===== config.mk =====
export PLATFORM = asap7
export DESIGN_NAME = rx_decim_chan
export DESIGN_NICKNAME = d
export VERILOG_FILES = /design/src/rtl/rx_decim_pkg.sv /design/src/rtl/rx_decim_chan.sv
export SDC_FILE = /design/constraint.sdc
export NUM_CORES = 1
export LEC_CHECK = 0
export BUFFER_PORTS_ARGS = -buffer_cell BUFx4_ASAP7_75t_R
export CAP_MARGIN = 40
export CORE_ASPECT_RATIO = 2
export CORE_UTILIZATION = 63
export CORNER = WC
export DETAILED_ROUTE_END_ITERATION = 7
export PLACE_DENSITY = 0.83
export SLEW_MARGIN = 20
export SYNTH_ARGS = -nofsm -noshare
export SYNTH_HDL_FRONTEND = slang
export SYNTH_SLANG_ARGS = --single-unit

===== constraint.sdc =====
# times in ps, capacitances in fF
create_clock -name clk -period 940 [get_ports clk]
set_clock_uncertainty 20 [all_clocks]
set_input_delay 188 -clock clk [delete_from_list [all_inputs] [get_ports clk]]
set_output_delay 188 -clock clk [all_outputs]
set_load 1 [all_outputs]

===== src/rtl/rx_decim_pkg.sv =====
// -----------------------------------------------------------------------------
// rx_decim_pkg
// Shared definitions for the multi-channel RX accumulate-and-dump decimator:
//   - bit positions of the fields inside the per-channel rate word
//     ([11:0] decimation factor R, [15:12] output shift S)
//   - the largest programmable decimation factor
//   - iq_t, the packed {q, i} result word at the default output width
// -----------------------------------------------------------------------------
package rx_decim_pkg;

    localparam int unsigned RATE_R_LSB = 0;
    localparam int unsigned RATE_R_MSB = 11;
    localparam int unsigned RATE_S_LSB = 12;
    localparam int unsigned RATE_S_MSB = 15;

    localparam int unsigned RATE_R_W = RATE_R_MSB - RATE_R_LSB + 1;
    localparam int unsigned RATE_S_W = RATE_S_MSB - RATE_S_LSB + 1;

    // Largest decimation factor the R field can express.
    localparam logic [RATE_R_W-1:0] RATE_R_MAX = {RATE_R_W{1'b1}};

    // Default per-component output width; channels with another OUT_W build
    // the same {q, i} layout locally at their own width.
    localparam int unsigned IQ_W = 32;

    typedef struct packed {
        logic signed [IQ_W-1:0] q;
        logic signed [IQ_W-1:0] i;
    } iq_t;

endpackage


===== src/rtl/rx_decim_chan.sv =====
// -----------------------------------------------------------------------------
// rx_decim_chan
// One independent RX channel: rate register, sample counter, I/Q
// accumulate-and-dump, output FIFO with registered head and sticky overflow.
// Optional feature macro: RX_DECIM_SHIFT_EN (arithmetic right shift of each
// pushed component by the S field of the rate word).
// Ports:
//   clk, rst    : clock, synchronous active-high reset
//   rate_word   : rate word, R in [11:0], S in [15:12]
//   rate_load   : loads rate_word, clears counter/accumulators/overflow
//   iq, iq_valid: {Q, I} signed sample and its valid
//   tdata, tvalid, tready : result stream (FIFO head)
//   overflow    : sticky, a result was dropped on a full FIFO
// -----------------------------------------------------------------------------
module rx_decim_chan
    import rx_decim_pkg::*;
#(
    parameter int unsigned IN_W       = 16,
    parameter int unsigned OUT_W      = 32,
    parameter int unsigned RATE_W     = 16,
    parameter int unsigned FIFO_DEPTH = 8
) (
    input  logic               clk,
    input  logic               rst,
    input  logic [RATE_W-1:0]  rate_word,
    input  logic               rate_load,
    input  logic [2*IN_W-1:0]  iq,
    input  logic               iq_valid,
    output logic [2*OUT_W-1:0] tdata,
    output logic               tvalid,
    input  logic               tready,
    output logic               overflow
);

    localparam int unsigned PTR_W = (FIFO_DEPTH > 1) ? $clog2(FIFO_DEPTH) : 1;
    localparam int unsigned CNT_W = PTR_W + 1;
    localparam int unsigned EXT_W = OUT_W - IN_W;
    localparam logic [CNT_W-1:0] FULL_CNT = CNT_W'(FIFO_DEPTH);

    typedef struct packed {
        logic signed [OUT_W-1:0] q;
        logic signed [OUT_W-1:0] i;
    } chan_iq_t;

    logic [RATE_R_W-1:0]     r_r;
    logic [RATE_R_W-1:0]     cnt_r;
    logic signed [OUT_W-1:0] acc_i_r;
    logic signed [OUT_W-1:0] acc_q_r;
    chan_iq_t                mem_r [FIFO_DEPTH];
    logic [PTR_W-1:0]        wr_ptr_r;
    logic [PTR_W-1:0]        rd_ptr_r;
    logic [CNT_W-1:0]        fill_r;
    chan_iq_t                head_r;
    logic                    valid_r;
    logic                    overflow_r;

    logic signed [OUT_W-1:0] samp_i_s;
    logic signed [OUT_W-1:0] samp_q_s;
    logic signed [OUT_W-1:0] sum_i_s;
    logic signed [OUT_W-1:0] sum_q_s;
    chan_iq_t                push_data_s;
    chan_iq_t                head_next_s;
    logic                    active_s;
    logic                    dump_s;
    logic                    full_s;
    logic                    pop_s;
    logic                    push_acc_s;
    logic                    drop_s;
    logic [PTR_W-1:0]        rd_next_s;
    logic [CNT_W-1:0]        fill_next_s;
    logic                    unused_rate_s;

`ifdef RX_DECIM_SHIFT_EN
    logic [RATE_S_W-1:0]     s_r;
`endif

    // Only the R/S fields are stored; the rest of the rate word is don't-care.
    assign unused_rate_s = ^rate_word;

    // Datapath: sample extension, running sums, dump detect, FIFO bookkeeping
    always_comb begin
        samp_i_s = {{EXT_W{iq[IN_W-1]}}, iq[IN_W-1:0]};
        samp_q_s = {{EXT_W{iq[2*IN_W-1]}}, iq[2*IN_W-1:IN_W]};
        sum_i_s  = acc_i_r + samp_i_s;
        sum_q_s  = acc_q_r + samp_q_s;

        // A rate load on the same edge discards the sample and wins over a dump.
        active_s = iq_valid & ~rate_load & (r_r != {RATE_R_W{1'b0}});
        dump_s   = active_s & ((cnt_r + RATE_R_W'(1)) == r_r);

`ifdef RX_DECIM_SHIFT_EN
        push_data_s.i = sum_i_s >>> s_r;
        push_data_s.q = sum_q_s >>> s_r;
`else
        push_data_s.i = sum_i_s;
        push_data_s.q = sum_q_s;
`endif

        full_s      = (fill_r == FULL_CNT);
        pop_s       = valid_r & tready;
        // A full FIFO still accepts a push when a pop frees a slot this edge.
        push_acc_s  = dump_s & (~full_s | pop_s);
        drop_s      = dump_s & full_s & ~pop_s;
        rd_next_s   = pop_s ? (rd_ptr_r + PTR_W'(1)) : rd_ptr_r;
        fill_next_s = fill_r + CNT_W'(push_acc_s) - CNT_W'(pop_s);

        // The next head is either already in memory or being written right
        // now into the slot the read pointer will point at (empty FIFO case).
        if (push_acc_s && (rd_next_s == wr_ptr_r)) begin
            head_next_s = push_data_s;
        end else begin
            head_next_s = mem_r[rd_next_s];
        end
    end

    // Rate register, sample counter and accumulators
    always_ff @(posedge clk) begin
        if (rst) begin
            r_r     <= {RATE_R_W{1'b0}};
            cnt_r   <= {RATE_R_W{1'b0}};
            acc_i_r <= {OUT_W{1'b0}};
            acc_q_r <= {OUT_W{1'b0}};
        end else if (rate_load) begin
            r_r     <= rate_word[RATE_R_MSB:RATE_R_LSB];
            cnt_r   <= {RATE_R_W{1'b0}};
            acc_i_r <= {OUT_W{1'b0}};
            acc_q_r <= {OUT_W{1'b0}};
        end else if (dump_s) begin
            cnt_r   <= {RATE_R_W{1'b0}};
            acc_i_r <= {OUT_W{1'b0}};
            acc_q_r <= {OUT_W{1'b0}};
        end else if (active_s) begin
            cnt_r   <= cnt_r + RATE_R_W'(1);
            acc_i_r <= sum_i_s;
            acc_q_r <= sum_q_s;
        end
    end

`ifdef RX_DECIM_SHIFT_EN
    // Output shift amount, loaded together with R
    always_ff @(posedge clk) begin
        if (rst) begin
            s_r <= {RATE_S_W{1'b0}};
        end else if (rate_load) begin
            s_r <= rate_word[RATE_S_MSB:RATE_S_LSB];
        end
    end
`endif

    // FIFO storage write port (contents need no reset; fill level guards reads)
    always_ff @(posedge clk) begin
        if (push_acc_s) begin
            mem_r[wr_ptr_r] <= push_data_s;
        end
    end

    // FIFO pointers, registered head/valid and sticky overflow
    always_ff @(posedge clk) begin
        if (rst) begin
            wr_ptr_r   <= {PTR_W{1'b0}};
            rd_ptr_r   <= {PTR_W{1'b0}};
            fill_r     <= {CNT_W{1'b0}};
            head_r     <= {(2*OUT_W){1'b0}};
            valid_r    <= 1'b0;
            overflow_r <= 1'b0;
        end else begin
            if (push_acc_s) begin
                wr_ptr_r <= wr_ptr_r + PTR_W'(1);
            end
            rd_ptr_r <= rd_next_s;
            fill_r   <= fill_next_s;
            head_r   <= head_next_s;
            valid_r  <= (fill_next_s != {CNT_W{1'b0}});
            if (rate_load) begin
                overflow_r <= 1'b0;
            end else if (drop_s) begin
                overflow_r <= 1'b1;
            end
        end
    end

    assign tdata    = head_r;
    assign tvalid   = valid_r;
    assign overflow = overflow_r;

endmodule


==> impl_metrics.yaml, run 1 <==
power:
  powerDensity_nw_per_um2: 3240
  clkPwrFrac_pct: 28.5
  combPwrFrac_pct: 26.2
  leakage_nw: 6920
  swShare_pct: 28.9
  peakVddDrop_uv: 1990
  power_mw: 1.68
  p_seq_share_pct: 45.3
  cellInternalPower_mw: 1.19
  switching_power_mw: 0.484
drt:
  wl_m3_mm: 5.35
  m2Wirelength_mm: 3.67
  ant_nets: 0
  wl_m4_mm: 1.18
  vias: 33900
  drc: 0
  dr.pass1.iters: 4
  routed.top_layer: "M5"
  drt_first_iter_violations: 722
  drt-vias-per-instance: 8.50
  routed_wl_mm: 10.4
  wire_per_inst_um: 2.61
logic_synthesis:
  syn-cell-area_sq_um: 506
  synthDistinctLibCells: 42
  ys_seq_area_share_pct: 39.0
  ys_seq_elements: 676
  syn_area_per_cell_sq_um: 0.131
  synthesis.nets: 3932
  yosysWarnings: 1
  syn_inst: 3876
floorplan:
  io_pins: 119
  dieHeight_um: 42.1
  rows: 148
  die-area_sq_um: 927
  die_w_um: 22.0
  core_region_area_sq_um: 798
  start_util_pct: 63.4
timing:
  rsz0062_at_grt: "no"
  max_freq_mhz: 1110
  final-hold-violation-count: 0
  setup_viol: 0
  relSlewSlack_pct: 14.7
  finalCritPeriodShare_pct: 96.0
  worst_slew_pin_slew_ps: 273
  drv_slew: 0
  fin_tns_setup_ps: 0
  whs_ps: 64.4
  final.min_clock_period_ps: 903
final_layout:
  nets: 3719
  fin_cells: 3984
  final_cell_area_sq_um: 517
  n_antenna_cell: 0
  final_cell_mix: "DFFHQNx1, AO21x1, NAND2x1, OA21x2, OA211x2"
  synthToLayoutAreaGrowth_pct: 2.17
  drive_above_1_share_pct: 33.2
  final_common_cell: "DFFHQNx1"
place:
  port_buffers: 114
  place_area_sq_um: 500
  dp.cells: 3915
  gp_congestion: 0.567
  detailed_place_hpwl_mm: 6.24
critical_path:
  crit_type: "flip-flop to flip-flop"
  crit_chain: "OR5x1 -> OR5x1 -> XNOR2x1 -> OR4x1 -> OR5x1 -> OR3x1 -> OR3x1 -> BUFx3 -> NAND2x1 -> OA21x2"
  slowest_stage: "OR5x1"
  startpoint: "cnt_r[2]$_SDFFE_PP0P_"
  worst_r2r_startpoint: "cnt_r[2]$_SDFFE_PP0P_"
  arrival_ps: 992
  cp_max_fo: 30
  max_stage_delay_ps: 120
  critPathCaptureType: "flip-flop"
  worst_path_most_repeated_cell: "OR5x1"
  required_ps: 1030
  cp-start-kind: "flip-flop"
cts:
  cts_buffers: 34
  cts_resized: 0
  clock-sinks: 676
  path_clk_slew_ps: 26
  cts_tree: "done"
  post-cts-setup-buffer-count: 0
  cts_max_level: 2
  clock_latency_ps: 140
  cts_hold_buf: 0
  clock-root-buffer: "BUFx8"
  cts_buffer_depth: 3
global_routing:
  grt_pass1_vias: 30300
  grt_util_all_layers_pct: 13.1
  overflow: 0
  grt_pass1_wl_mm: 15.9
  grt_max_degree: 85
job:
  drv_cap: 0
hold_path:
  hp-class: "flip-flop to flip-flop"
  hp-start: "mem_r[1][30]$_DFFE_PP_"
run_status:
  outcome: "finished, final reports clean"
## flip-flops by register name (all words and copies together), names as in the netlist
register	count
rd_ptr_r	3
fill_r	4
acc_i_r	32
mem_r	512
tvalid	1
overflow	1
acc_q_r	32
tdata	64
wr_ptr_r	3
cnt_r	12
r_r	12
## cells in the mapped netlist (all sizes together)
| cell type | number | area share, % |
|---|---|---|
| AO22 | 12 | 0.31 |
| AO32 | 9 | 0.21 |
| OA21 | 387 | 7.8 |
| AOI211 | 107 | 3.7 |
| OR5 | 9 | 0.21 |
| NOR2 | 162 | 2.8 |
| OA31 | 3 | 0.13 |
| MAJ | 7 | 0.18 |
| NAND3 | 5 | 0.16 |
| INV | 164 | 1.4 |
| AOI21 | 36 | 0.83 |
| OR3 | 89 | 1.5 |
| OA22 | 2 | 0.058 |
| DFFHQN | 676 | 39 |
| AOI22 | 8 | 0.23 |
| OA211 | 273 | 6.3 |
| AO222 | 3 | 0.10 |
| NOR3 | 6 | 0.19 |
| OA33 | 1 | 0.029 |
| OR2 | 39 | 0.67 |
| NAND2 | 450 | 7.8 |
| AND3 | 183 | 3.2 |
| XOR2 | 52 | 1.6 |
| BUF | 458 | 6.9 |
| AND4 | 14 | 0.28 |
| AO221 | 6 | 0.17 |
| AO211 | 7 | 0.32 |
| AND2 | 88 | 1.5 |
| FA | 3 | 0.12 |
| AO21 | 477 | 8.2 |
| OAI21 | 11 | 0.25 |
| AND5 | 12 | 0.28 |
| OAI22 | 1 | 0.029 |
| AO31 | 1 | 0.046 |
| OR4 | 24 | 0.48 |
| XNOR2 | 91 | 2.9 |
## worst max-delay path: cells and delay by family, from the launching register on
kind | cells | cell delay (ps)
flops | 1 | 103
xor+xnor | 1 | 49
compound gates | 1 | 39
buf+inv | 1 | 73
simple gates | 7 | 565
## worst paths after layout
path	slack [ps]	cells past startpoint	end
hold / removal	64	1	mem_r[1][30]$_DFFE_PP_
setup reg to reg	37	10	mem_r[3][35]$_DFFE_PP_
hold reg to reg	64	1	mem_r[1][30]$_DFFE_PP_
setup / recovery	37	10	mem_r[3][35]$_DFFE_PP_
## kinds of logic (layout without fill, tap and decap cells)
family | count (synthesis) | in the layout | synth area share (%)
compound gates | 1344 | 1344 | 28.8
simple gates | 1081 | 1081 | 19.1
flops | 676 | 676 | 39.0
buf+inv | 622 | 434 | 8.34
xor+xnor | 143 | 143 | 4.54
fa+ha+maj | 10 | 10 | 0.303
## power groups by stage
stage | Sequential [mW] | Combinational [mW] | Clock, mW
final | 0.760 | 0.439 | 0.478
after global placement | 0.782 | 0.430 | 0
after detailed placement | 0.782 | 0.432 | 0
after CTS | 0.760 | 0.434 | 0.478
after floorplan | 0.777 | 0.380 | 0
after global routing | 0.761 | 0.456 | 0.496
## layout make-up
type                       instances  area [sq um]
fill                            3830           281
inverter                         164          7.22
timing repair buffer             209          22.1
clock inverter                     8          1.36
multi-input combinational       2578           267
tap                              296          8.63
sequential                       676           197
clock buffer                      53          13.9
## layer usage
| metal | vias to the layer above | track usage, % |
|---|---|---|
| M3 | 2252 | 28.5 |
| M6 | 0 | 0 |
| M2 | 18700 | 31.0 |
| M4 | 135 | 2.03 |
| M1 | 12800 | - |
| M5 | 0 | 1.99 |
| M7 | - | 0 |
## metrics by stage
step | worst slack [ps] | utilization [%]
2_1_floorplan | 101 | -
3_3_place_gp | 34.8 | 62.6
3_5_place_dp | 37.7 | 62.6
4_1_cts | 49.5 | 64.5
5_1_grt | 25.9 | 64.7
6_report | 37.3 | 64.7
No activity file was read; power rests on OpenSTA's default activity.
==> run 2: changes to the inputs <==
- clock period: 940 -> 850 ps (I/O delays scaled with it)
==> run 2 against run 1 <==
Against the previous run:
- non-clock buffer count grew 43
- power up 9.9%
- global-route usage is 0.22 points higher
- worst hold slack got worse by 17 ps
- count of clock-buffer cells in the layout is 2 lower
- cell count rose by 1.1%
- combinational power is 12% higher
- critical path depth is the same
- register-to-register slack worse by 23 ps
- largest cell class unchanged
- highest routed layer unchanged
==> impl_metrics.yaml, run 2 (synthesis results as in run 1) <==
critical_path:
  reg2reg_slack_ps: 14
  crit_type: "flip-flop to flip-flop"
  max_stage_delay_ps: 105
  required_ps: 938
  critPathCaptureType: "flip-flop"
  cp-start-kind: "flip-flop"
  slowest_stage: "OR5x1"
  crit_chain: "OR5x1 -> OR5x1 -> NOR2x1 -> XNOR2x2 -> OR4x1 -> OR4x2 -> OR4x1 -> BUFx8 -> NAND2x1 -> OA21x2"
  cp_max_fo: 46
  arrival_ps: 923
final_layout:
  largest_reg_flops: 512
  fin_cells: 4026
  nets: 3762
  final_common_cell: "DFFHQNx1"
  drive_above_1_share_pct: 34.1
  synthToLayoutAreaGrowth_pct: 3.04
  n_antenna_cell: 0
  final_cell_mix: "DFFHQNx1, AO21x1, NAND2x1, OA21x2, OA211x2"
  final_core_util_pct: 65.3
  regMostFlops: "mem_r"
timing:
  whs_ps: 47.1
  finalCritPeriodShare_pct: 98.3
  fin_tns_setup_ps: 0
  relSlewSlack_pct: 24.1
  final.min_clock_period_ps: 836
  rsz0062_at_grt: "no"
  worst_slew_pin_slew_ps: 243
  max_freq_mhz: 1200
  setup_viol: 0
  final-hold-violation-count: 0
  drv_slew: 0
drt:
  ant_nets: 0
  wire_per_inst_um: 2.61
  m2Wirelength_mm: 3.69
  wl_m4_mm: 1.23
  routed_wl_mm: 10.5
  drt-vias-per-instance: 8.49
  drt_first_iter_violations: 882
  dr.pass1.iters: 4
  vias: 34200
  wl_m3_mm: 5.42
  drc: 0
cts:
  clock-sinks: 676
  cts_tree: "done"
  cts_buffer_depth: 3
  cts_buffers: 34
  clock_latency_ps: 137
  cts_max_level: 2
  cts_hold_buf: 0
  clock-root-buffer: "BUFx8"
  path_clk_slew_ps: 28
power:
  swShare_pct: 29.1
  peakVddDrop_uv: 2120
  combPwrFrac_pct: 26.6
  cellInternalPower_mw: 1.30
  power_mw: 1.84
  powerDensity_nw_per_um2: 3530
  p_seq_share_pct: 45.6
  leakage_nw: 7040
  clkPwrFrac_pct: 27.7
  switching_power_mw: 0.537
hold_path:
  hp-class: "input port to flip-flop"
floorplan:
  start_util_pct: 63.4
  core_region_area_sq_um: 798
  die_w_um: 22.0
  rows: 148
  dieHeight_um: 42.1
  die-area_sq_um: 927
  io_pins: 119
global_routing:
  grt_max_degree: 92
  use_m3_pct: 29.2
  grt_util_all_layers_pct: 13.4
  grt_pass1_vias: 31200
  gr-usage-m4_pct: 2.25
  grt_pass1_wl_mm: 16.3
  overflow: 0
  busiest_layer: "M2"
  grtUsagem2_pct: 31.3
run_status:
  outcome: "finished, final reports clean"
place:
  port_buffers: 114
  dp.cells: 3961
  detailed_place_hpwl_mm: 6.62
  gp_congestion: 0.574
job:
  drv_cap: 0
[run 2: cell type report]
class,count,area (sq um)
Fill cell,3899,277
Clock inverter,9,1.56
Clock buffer,51,13.1
Sequential cell,676,197
Multi-Input combinational cell,2578,267
Tap cell,296,8.63
Inverter,164,7.22
Timing Repair Buffer,252,26.9
[run 2: critical path: cells and delay by family (launching register included)]
| family | cells | cell delay [ps] |
|---|---|---|
| AOI/OAI and AO/OA | 1 | 39 |
| xor gates and xnor gates | 1 | 63 |
| buffers and inverters | 1 | 66 |
| DFF | 1 | 84 |
| and+or+nand+nor | 7 | 487 |
[run 2: worst paths after layout]
kind,startpoint,endpoint,cells past startpoint
max reg2reg,cnt_r[3]$_SDFFE_PP0P_,mem_r[1][45]$_DFFE_PP_,10
min,rst,wr_ptr_r[2]$_SDFFE_PP0P_,2
max,cnt_r[3]$_SDFFE_PP0P_,mem_r[1][45]$_DFFE_PP_,10
min reg2reg,mem_r[4][30]$_DFFE_PP_,mem_r[4][30]$_DFFE_PP_,1
[run 2: metrics by stage]
stage / instance area (sq um) / setup slack (ps)
final: 521 / 14.2
after global routing: 521 / 2.50
after CTS: 520 / 8.54
after detailed placement: 506 / -20.7
after global placement: 506 / -23.5
after floorplan: 506 / 11.4
[run 2: power by group through the flow]
stage / logic [mW] / clock network (mW) / registers, mW
2_1_floorplan: 0.420 / 0 / 0.859
6_report: 0.491 / 0.511 / 0.841
3_5_place_dp: 0.485 / 0 / 0.866
3_3_place_gp: 0.481 / 0 / 0.865
5_1_grt: 0.510 / 0.531 / 0.842
4_1_cts: 0.486 / 0.511 / 0.841
[run 2: routing by layer]
layer / share of wire (%) / vias up
M4: 12 / 129
M2: 35 / 18900
M3: 52 / 2297
M7: 0 / -
M1: - / 12900
M5: 1.8 / 0
M6: 0 / 0
[run 2: timing repair]
item / CTS / global route
pin swaps: 0 / 2
resized for setup: 1 / 6
setup endpoints to repair: 19 / 122
setup buffers: 0 / 3
==> run 3: changes to the inputs <==
- CORE_UTILIZATION: 63 -> 35
- PLACE_DENSITY: 0.83 -> unset
==> run 3 against run 2 <==
Against the previous run:
- cell area is 2.5% higher
- sequential power hardly changed
- count of clock-buffer cells in the layout is 3 lower
- sequential share of layout area is 0.91 points lower
- cell count is 6.1% higher
- register-to-register slack better by 9 ps
- via count is 0.81% lower
- critical path type unchanged
- critical endpoint is now mem_r[3][63]$_DFFE_PP_
- largest cell class unchanged
- largest power group unchanged
- highest routed layer is now M7
==> impl_metrics.yaml, run 3 (synthesis results as in run 1) <==
drt:
  m2Wirelength_mm: 4.47
  drt-vias-per-instance: 7.94
  dr.pass1.iters: 4
  wl_m3_mm: 6.78
  wl_m4_um: 698
  vias: 33900
  drt_first_iter_violations: 766
  routed_wl_mm: 12.2
  ant_nets: 0
  wire_per_inst_um: 2.85
  drc: 0
timing:
  final-hold-violation-count: 0
  drv_slew: 0
  whs_ps: 61.8
  setup_viol: 0
  rsz0062_at_grt: "no"
  final.min_clock_period_ps: 827
  fin_tns_setup_ps: 0
  finalCritPeriodShare_pct: 97.3
  relSlewSlack_pct: 28.9
  max_freq_mhz: 1210
  worst_slew_pin_slew_ps: 228
final_layout:
  n_fill_cell: 6798
  largest_reg_flops: 512
  regArea_sq_um: 197
  final_core_util_pct: 37.2
  synthToLayoutAreaGrowth_pct: 5.58
  drive_above_1_share_pct: 34.8
  final_common_cell: "DFFHQNx1"
  multiInputGateArea_sq_um: 267
  n_antenna_cell: 0
  final_cell_mix: "DFFHQNx1, AO21x1, NAND2x1, OA21x2, OA211x2"
  nets: 3808
  regMostFlops: "mem_r"
job:
  drv_cap: 0
critical_path:
  crit_type: "flip-flop to flip-flop"
  cp.depth: 11
  cp_top_family: "simple AND/OR/NAND/NOR gates"
  cp-start-kind: "flip-flop"
  crit_path_end: "mem_r[3][63]$_DFFE_PP_"
  reg2regPathDepth: 11
  max_stage_delay_ps: 111
  critPathCaptureType: "flip-flop"
  required_ps: 921
  worst_r2r_startpoint: "cnt_r[4]$_SDFFE_PP0P_"
  reg2reg_to: "mem_r[3][63]$_DFFE_PP_"
  crit_chain: "OR5x1 -> BUFx2 -> NOR3x1 -> XNOR2x2 -> OA211x2 -> OR5x2 -> OR3x1 -> OR3x1 -> BUFx2 -> AND2x2 -> AOI21x1"
  reg2reg_slack_ps: 23
  arrival_ps: 898
  slowest_stage: "OR5x2"
  cp_max_fo: 10
  startpoint: "cnt_r[4]$_SDFFE_PP0P_"
  crit_buf_inv: 2
power:
  powerDensity_nw_per_um2: 3710
  peakVddDrop_uv: 1700
  leakage_nw: 7210
cts:
  cts_buffers: 36
  cts_buffer_depth: 3
  path_clk_slew_ps: 23
  clock_latency_ps: 119
  clock-sinks: 676
  cts_tree: "done"
  cts_max_level: 2
  clock-root-buffer: "BUFx16f"
floorplan:
  io_pins: 119
  dieHeight_um: 55.8
  die_w_um: 28.9
  core_region_area_sq_um: 1430
  start_util_pct: 35.3
  die-area_sq_um: 1610
  rows: 198
global_routing:
  grt_pass1_wl_mm: 17.9
  grt_pass1_vias: 30600
  grt_max_degree: 89
  grt_util_all_layers_pct: 8.81
  overflow: 0
place:
  gp_congestion: 0.572
  detailed_place_hpwl_mm: 8.17
  port_buffers: 114
hold_path:
  hp-class: "flip-flop to flip-flop"
run_status:
  outcome: "finished, final reports clean"
-- run 3: changes by cell type in the layout (fill, tap and decap cells not counted), moves of 6 or more --
cell and delta:
BUFx2 +33, BUFx8 -6, BUFx3 +10, BUFx16f -27, BUFx24 +32, BUFx5 +6
-- run 3: power by group --
part           leakage [nW]  switching [mW]  total, mW  internal, mW
Combinational          4630           0.265      0.504         0.234
Clock                   409           0.269      0.636         0.367
Sequential             2170          0.0274      0.840         0.811
-- run 3: worst reg2reg max path: stages, from the launching register on --
cell	delay (ps)
DFFHQNx1	83
OR5x1	84
BUFx2	51
NOR3x1	30
XNOR2x2	60
OA211x2	55
OR5x2	111
OR3x1	73
OR3x1	84
BUFx2	80
AND2x2	52
AOI21x1	18
-- run 3: area by class of cell --
| class | count | area share (%) |
|---|---|---|
| clock buffers | 48 | 3.25 |
| clock inverters | 14 | 0.292 |
| inverters | 164 | 1.35 |
| multi-input cells | 2578 | 49.9 |
| flip-flops and latches | 676 | 36.9 |
| well taps | 496 | 2.71 |
| repair buffers | 296 | 5.58 |
-- run 3: how the worst min path moves through the flow --
stage,slack (ps),depth (start not counted),from,endpoint
floorplan,57,1,mem_r[1][30]$_DFFE_PP_,mem_r[1][30]$_DFFE_PP_
global placement,60,1,mem_r[5][30]$_DFFE_PP_,mem_r[5][30]$_DFFE_PP_
detailed placement,60,1,mem_r[1][30]$_DFFE_PP_,mem_r[1][30]$_DFFE_PP_
CTS,55,3,rate_load,overflow$_SDFFE_PP0P_
global route,63,1,mem_r[1][30]$_DFFE_PP_,mem_r[1][30]$_DFFE_PP_
finish,62,1,mem_r[1][30]$_DFFE_PP_,mem_r[1][30]$_DFFE_PP_
-- run 3: repair_timing --
action                     4_1_cts  5_1_grt
setup endpoints to repair        0       53
hold buffers                     0        0
gates resized for setup          0        4
setup buffers                    0        0
-- run 3: metal layers --
metal,global-route usage (%),vias to the layer above,part of all wire [%]
M7,0,-,0.0082
M5,1.49,2,2.0
M2,18.5,19400,37
M6,0,2,0
M1,-,13000,-
M3,20.9,1353,56
M4,1.16,128,5.7
-- run 3: stage by stage --
step | instances | setup slack [ps] | power, mW | instance area (sq um)
6_report | 4272 | 23.0 | 1.98 | 534
5_1_grt | 4272 | 1.90 | 2.03 | 534
4_1_cts | 4272 | 3.35 | 1.99 | 534
3_5_place_dp | 4210 | -17.4 | 1.37 | 515
3_3_place_gp | 4210 | -17.5 | 1.37 | 515
2_1_floorplan | 3876 | 11.4 | 1.28 | 506
